===== config.mk =====
export PLATFORM = ihp-sg13g2
export DESIGN_NAME = ram_param
export DESIGN_NICKNAME = d
export VERILOG_FILES = /design/src/rtl/ram_param.sv
export SDC_FILE = /design/constraint.sdc
export NUM_CORES = 2
export LEC_CHECK = 0
export ABC_AREA = 1
export BUFFER_PORTS_ARGS = -buffer_cell sg13g2_buf_2
export CAP_MARGIN = 20
export CORE_AREA = 24 24 792 795
export CTS_CLUSTER_DIAMETER = 30
export DETAILED_ROUTE_END_ITERATION = 10
export DIE_AREA = 0 0 816 819
export GPL_ROUTABILITY_DRIVEN = 0
export PLACE_DENSITY = 0.58
export SLEW_MARGIN = 20
export SYNTH_ARGS = -nofsm -noshare
export SYNTH_HDL_FRONTEND = slang
export SYNTH_SLANG_ARGS = --single-unit

===== constraint.sdc =====
create_clock -name clk -period 1.6 [get_ports clk]
set_input_delay 0.32 -clock clk [delete_from_list [all_inputs] [get_ports clk]]
set_output_delay 0.32 -clock clk [all_outputs]
set_load 0.05 [all_outputs]

===== src/rtl/ram_param.sv =====
// ram_param: single-port synchronous RAM with a self-clearing start-up sequence.
// After reset the array is zeroed one word per cycle (busy high, requests
// ignored); afterwards one read and/or one write per cycle is serviced on the
// shared address, with registered read data and a one-cycle rvalid pulse.
// Optional build macro RAM_WR_BYPASS_EN: a same-cycle read and write returns
// the new write data (write-first) instead of the stored word (read-first).
module ram_param #(
  parameter int DATA_W = 8,
  parameter int ADDR_W = 8
) (
  input  logic              clk,
  input  logic              rst,
  input  logic              MemWrite,
  input  logic              MemRead,
  input  logic [ADDR_W-1:0] addr,
  input  logic [DATA_W-1:0] wdata,
  output logic [DATA_W-1:0] out,
  output logic              rvalid,
  output logic              busy
);

  localparam int DEPTH = 2 ** ADDR_W;

  typedef enum logic {
    CLEAR = 1'b0,
    IDLE  = 1'b1
  } state_t;

  state_t              state_q, state_d;
  logic [ADDR_W-1:0]   ptr_q, ptr_d;
  logic [DATA_W-1:0]   out_q, out_d;
  logic                rvalid_q, rvalid_d;

  logic                mem_we;
  logic [ADDR_W-1:0]   mem_waddr;
  logic [DATA_W-1:0]   mem_wdata;
  logic [DATA_W-1:0]   mem [DEPTH];

  // Next-state, clear-pointer, read-data and memory write-port selection.
  always_comb begin
    state_d   = state_q;
    ptr_d     = ptr_q;
    out_d     = out_q;
    rvalid_d  = 1'b0;
    mem_we    = 1'b0;
    mem_waddr = addr;
    mem_wdata = wdata;
    unique case (state_q)
      CLEAR: begin
        mem_we    = !rst;
        mem_waddr = ptr_q;
        mem_wdata = '0;
        // The pointer stops on the last word rather than wrapping.
        if (ptr_q == '1) begin
          state_d = IDLE;
        end else begin
          ptr_d = ptr_q + ADDR_W'(1);
        end
      end
      IDLE: begin
        mem_we = MemWrite && !rst;
        if (MemRead) begin
          rvalid_d = 1'b1;
`ifdef RAM_WR_BYPASS_EN
          out_d = MemWrite ? wdata : mem[addr];
`else
          out_d = mem[addr];
`endif
        end
      end
      default: state_d = CLEAR;
    endcase
  end

  // Control and read-data registers with synchronous reset.
  always_ff @(posedge clk) begin
    if (rst) begin
      state_q  <= CLEAR;
      ptr_q    <= '0;
      out_q    <= '0;
      rvalid_q <= 1'b0;
    end else begin
      state_q  <= state_d;
      ptr_q    <= ptr_d;
      out_q    <= out_d;
      rvalid_q <= rvalid_d;
    end
  end

  // Storage array; only the clear sequence zeroes it, reset does not.
  always_ff @(posedge clk) begin
    if (mem_we) begin
      mem[mem_waddr] <= mem_wdata;
    end
  end

  assign out    = out_q;
  assign rvalid = rvalid_q;
  assign busy   = (state_q == CLEAR);

endmodule


# Word-level counts from Yosys, hierarchy flattened
# Memory sizes are Yosys's and may differ from the RTL's. A register that Yosys moved wholly into a read port is not among the register bits.
# Cells that the tools add are included.
# word_totals
regBits	10
ramBits	2048
input_bits	20
output_inout_bits	10
word_cells	21
n_memories	1
# mem_list
memory	words	width	read_ports	rd_ports_with_merged_regs	wr	line_no	source
mem	256	8	1	1	1	37	logic [DATA_W-1:0] mem [DEPTH];
# classes
n_addsub	1
eq_ne	1
n_mux	8
bitwise_logic	2
n_reduce_logical	5
# ops
cell	count
$mux 8	2
$add 8x1->8 const B	1
$eq 8x8->1 const B	1
$mux 1	5
$reduce_and 2->1	2
$not 1->1	2
$pmux 1 s2	1
$reduce_or 2->1	1
$logic_and 1x1->1	1
$logic_not 1->1	1

# Logic depth before layout (Yosys ltp)
# depth
depth_word	5
mapped_depth	18
depth_no_buf	15

# Worst setup path before layout
# No wires, ideal clock.
# synth_path
path_kind	input to register
startpoint	input addr[2]
endpoint	register out_q[7], in the netlist out[7], read port of mem
setup_ns	0.118
t_arrival_ns	1.354
t_required_ns	1.482
path_slack_ns	0.128
cell_stages	16
path_buffers	6
path_cell_list	buf_16 -> inv_8 -> buf_16 -> buf_16 -> buf_16 -> buf_16 -> buf_16 -> o21ai_1 -> nand3_1 -> nand3_1 -> nand3_1 -> nand3_1 -> nand3_1 -> nand3_1 -> nor2b_2 -> nor2b_2
# synth_lines
item	line_no	source
from (decl)	15	input logic [ADDR_W-1:0] addr,
to (decl)	31	logic [DATA_W-1:0] out_q, out_d;

==> flow_summary.ini <==
[yosys]
yosysTopAreaCellShare = 0.492
syn_area_per_cell_um2 = 16.8
netlist-cell-type-count = 27
yosysWarnings = 1
ys_ff_latch = 2066
synth_commonest_cells = nand2_1, o21ai_1, dfrbpq_1, nand3_1, nand2b_1
syn-cell-area_mm2 = 0.206
ys_dominant_reg_cell = dfrbpq_1
yosysTopAreaCell = dfrbpq_1
yosys-top-cells-area = dfrbpq_1, o21ai_1, nand2_1
yosysMostFrequentCell = nand2_1
seq_area_frac_synth = 0.492
syn-instance-count = 12300

[cts]
clockBufferDepth = 4
clock_latency_ns = 0.50
cts_tree = done
cts.clk_slew.worst_paths_ns = 0.02
h-tree-depth = 7
cts_buffers = 758
cts_root_buffer = buf_16
numClockSinks = 2066

[global_routing]
grt_max_degree = 17
track_usage = 0.0875
grt_pass1_wl_mm = 689
grt_pass1_vias = 92600
antenna_found_initial = 2
overflow = 0

[finish]
syn_to_final_growth_pct = 30.9
fin_nets = 16500
fillers = 34300
fin_area_mm2 = 0.269
drive_above_1_share = 0.192
post-route-util = 0.456

[sta]
setup_viol = 113
drv_fanout = 9
finalCriticalPeriod_ns = 1.91
fin_crit_sh = 1.19
rsz0062_at_grt = yes
finalHoldViolations = 0
setup_slack_ns = -0.308
clock.fmax_ghz = 0.524
drv_slew = 0
finClkSkew_ns = 0.0200
max_slew.worst_pin.slew_ns = 0.333
relSlewSlack = 0.867

[floorplan]
die_area_mm2 = 0.668
placementRows = 203
dieHeight_um = 819
initial_core_util = 0.349
nWellTaps = 0
chipWidth_um = 816
core_area_mm2 = 0.589
io_pins = 30

[worst_hold_path]
hp-class = in2reg

[routing]
vias = 92400
detail_route.iter0.violations = 4505
wire_per_inst_um = 28.1
vias_per_cell = 5.47
wl_metal3_mm = 220
ant_nets = 0
drt-pass1-iter-count = 6
drt-metal2-wl_mm = 239
drc = 0
metal4WireLength_mm = 15.2
wirelength_mm = 475

[critical_path]
cp.required_ns = 1.99
cp_max_fo = 7
critPathLaunchType = input port
critPathKind = in2reg
critPathCaptureType = flop
arrival_ns = 2.30

[placement]
placed_area_mm2 = 0.223
io_buffers = 29
dpl.hpwl_mm = 358

[power]
ir_drop_uv = 21300
power.leakage_nw = 22200
p_per_area_mw_per_mm2 = 658

[outcome]
status = finished, violations left
violations = fanout limit, setup timing

[run]
drv_cap = 0
final timing paths:
check             slack [ns]            startpoint  depth (start not counted)                     to
setup / recovery       -0.31               addr[1]                         16    out[3]$_SDFFE_PP0P_
hold / removal          0.22                   rst                          5  ptr_q[6]$_SDFFE_PP0P_
setup reg to reg       -0.11  mem[26][3]$_DFFE_PP_                         13    out[3]$_SDFFE_PP0P_
hold reg to reg         0.28  mem[23][1]$_DFFE_PP_                          2   mem[23][1]$_DFFE_PP_
critical path, stage by stage:
cell,delay (ns)
buf_2,0.12
inv_1,0.08
buf_1,0.12
buf_8,0.13
buf_8,0.11
buf_2,0.14
nand3_1,0.14
nand3_1,0.07
nand3_1,0.14
buf_4,0.13
nand3_1,0.07
nand3_1,0.28
nand3_1,0.17
nand2_2,0.16
nor2b_2,0.08
nor2b_2,0.03
power breakdown:
group	internal (mW)	total, mW	switching, mW
clock network	75.2	101	26.1
logic	2.14	5.58	3.44
registers	70.2	70.2	0.0217
total	147	177	29.6
layout by cell type (no fill, tap or decap), drive strengths merged:
master	synthesis	routed
a21o	4	4
a21oi	408	408
and3	1	1
antennanp	0	7
buf	1290	3499
dfrbpq	2066	2066
dlygate4sd3	0	1
inv	476	808
nand2	3047	3047
nand2b	760	760
nand3	1228	1228
nand3b	186	186
nor2	356	356
nor2b	27	27
nor3	79	79
o21ai	2339	2339
tiehi	1	2066
state kept, by name, indices dropped and copies added (netlist names):
name / flops
out: 8
mem: 2048
ptr_q: 8
rvalid: 1
state_q: 1
through the flow:
step                std cells  setup slack, ns  hold WS, ns  setup TNS, ns  total power, mW
finish                  16900           -0.308        0.223          -3.39              177
floorplan               14300            0.128        0.264              0             74.4
CTS                     16800           -0.161       0.0244         -0.726              177
detailed placement      15600            -1.32        0.278       -1309.65             75.9
global route            16900           -0.261       0.0732         -32.53              180
global placement        15600            -1.19        0.273       -1277.76             75.9
logic make-up (layout without fill, tap and decap cells):
group,after synthesis,count (layout),share of synthesized area
buffers and inverters,1766,4308,0.157
AO/OA/AOI/OAI,2751,2751,0.122
other,1,2073,0.0000353
AND/OR/NAND/NOR,5684,5684,0.229
flip-flops,2066,2066,0.492
layout make-up:
| cell class | count | area [um^2] | area share |
|---|---|---|---|
| antenna | 7 | 38.1 | 0.000142 |
| multi-input combinational | 8435 | 72600 | 0.270 |
| clock buffer | 861 | 37400 | 0.139 |
| timing repair buffer | 2639 | 37900 | 0.141 |
| sequential | 2066 | 101000 | 0.376 |
| tie | 2066 | 15000 | 0.0558 |
| clock inverter | 332 | 2180 | 0.00812 |
| inverter | 476 | 2660 | 0.00989 |
repair_timing:
action / CTS / global route
hold endpoints to repair: 1 / 0
endpoints found under the setup margin: 1057 / 1389
resized for setup: 161 / 498
setup buffers: 24 / 114
pin swaps: 91 / 220
cloned: 0 / 0
hold buffers: 1 / 0
per-layer routing:
metal,part of all wire,vias up,global-route usage
Metal5,0.00046,-,0
Metal2,0.50,41900,0.201
Metal3,0.46,1751,0.151
Metal4,0.032,20,0.00182
Metal1,-,48700,-
(Power assumes the default switching activity.)
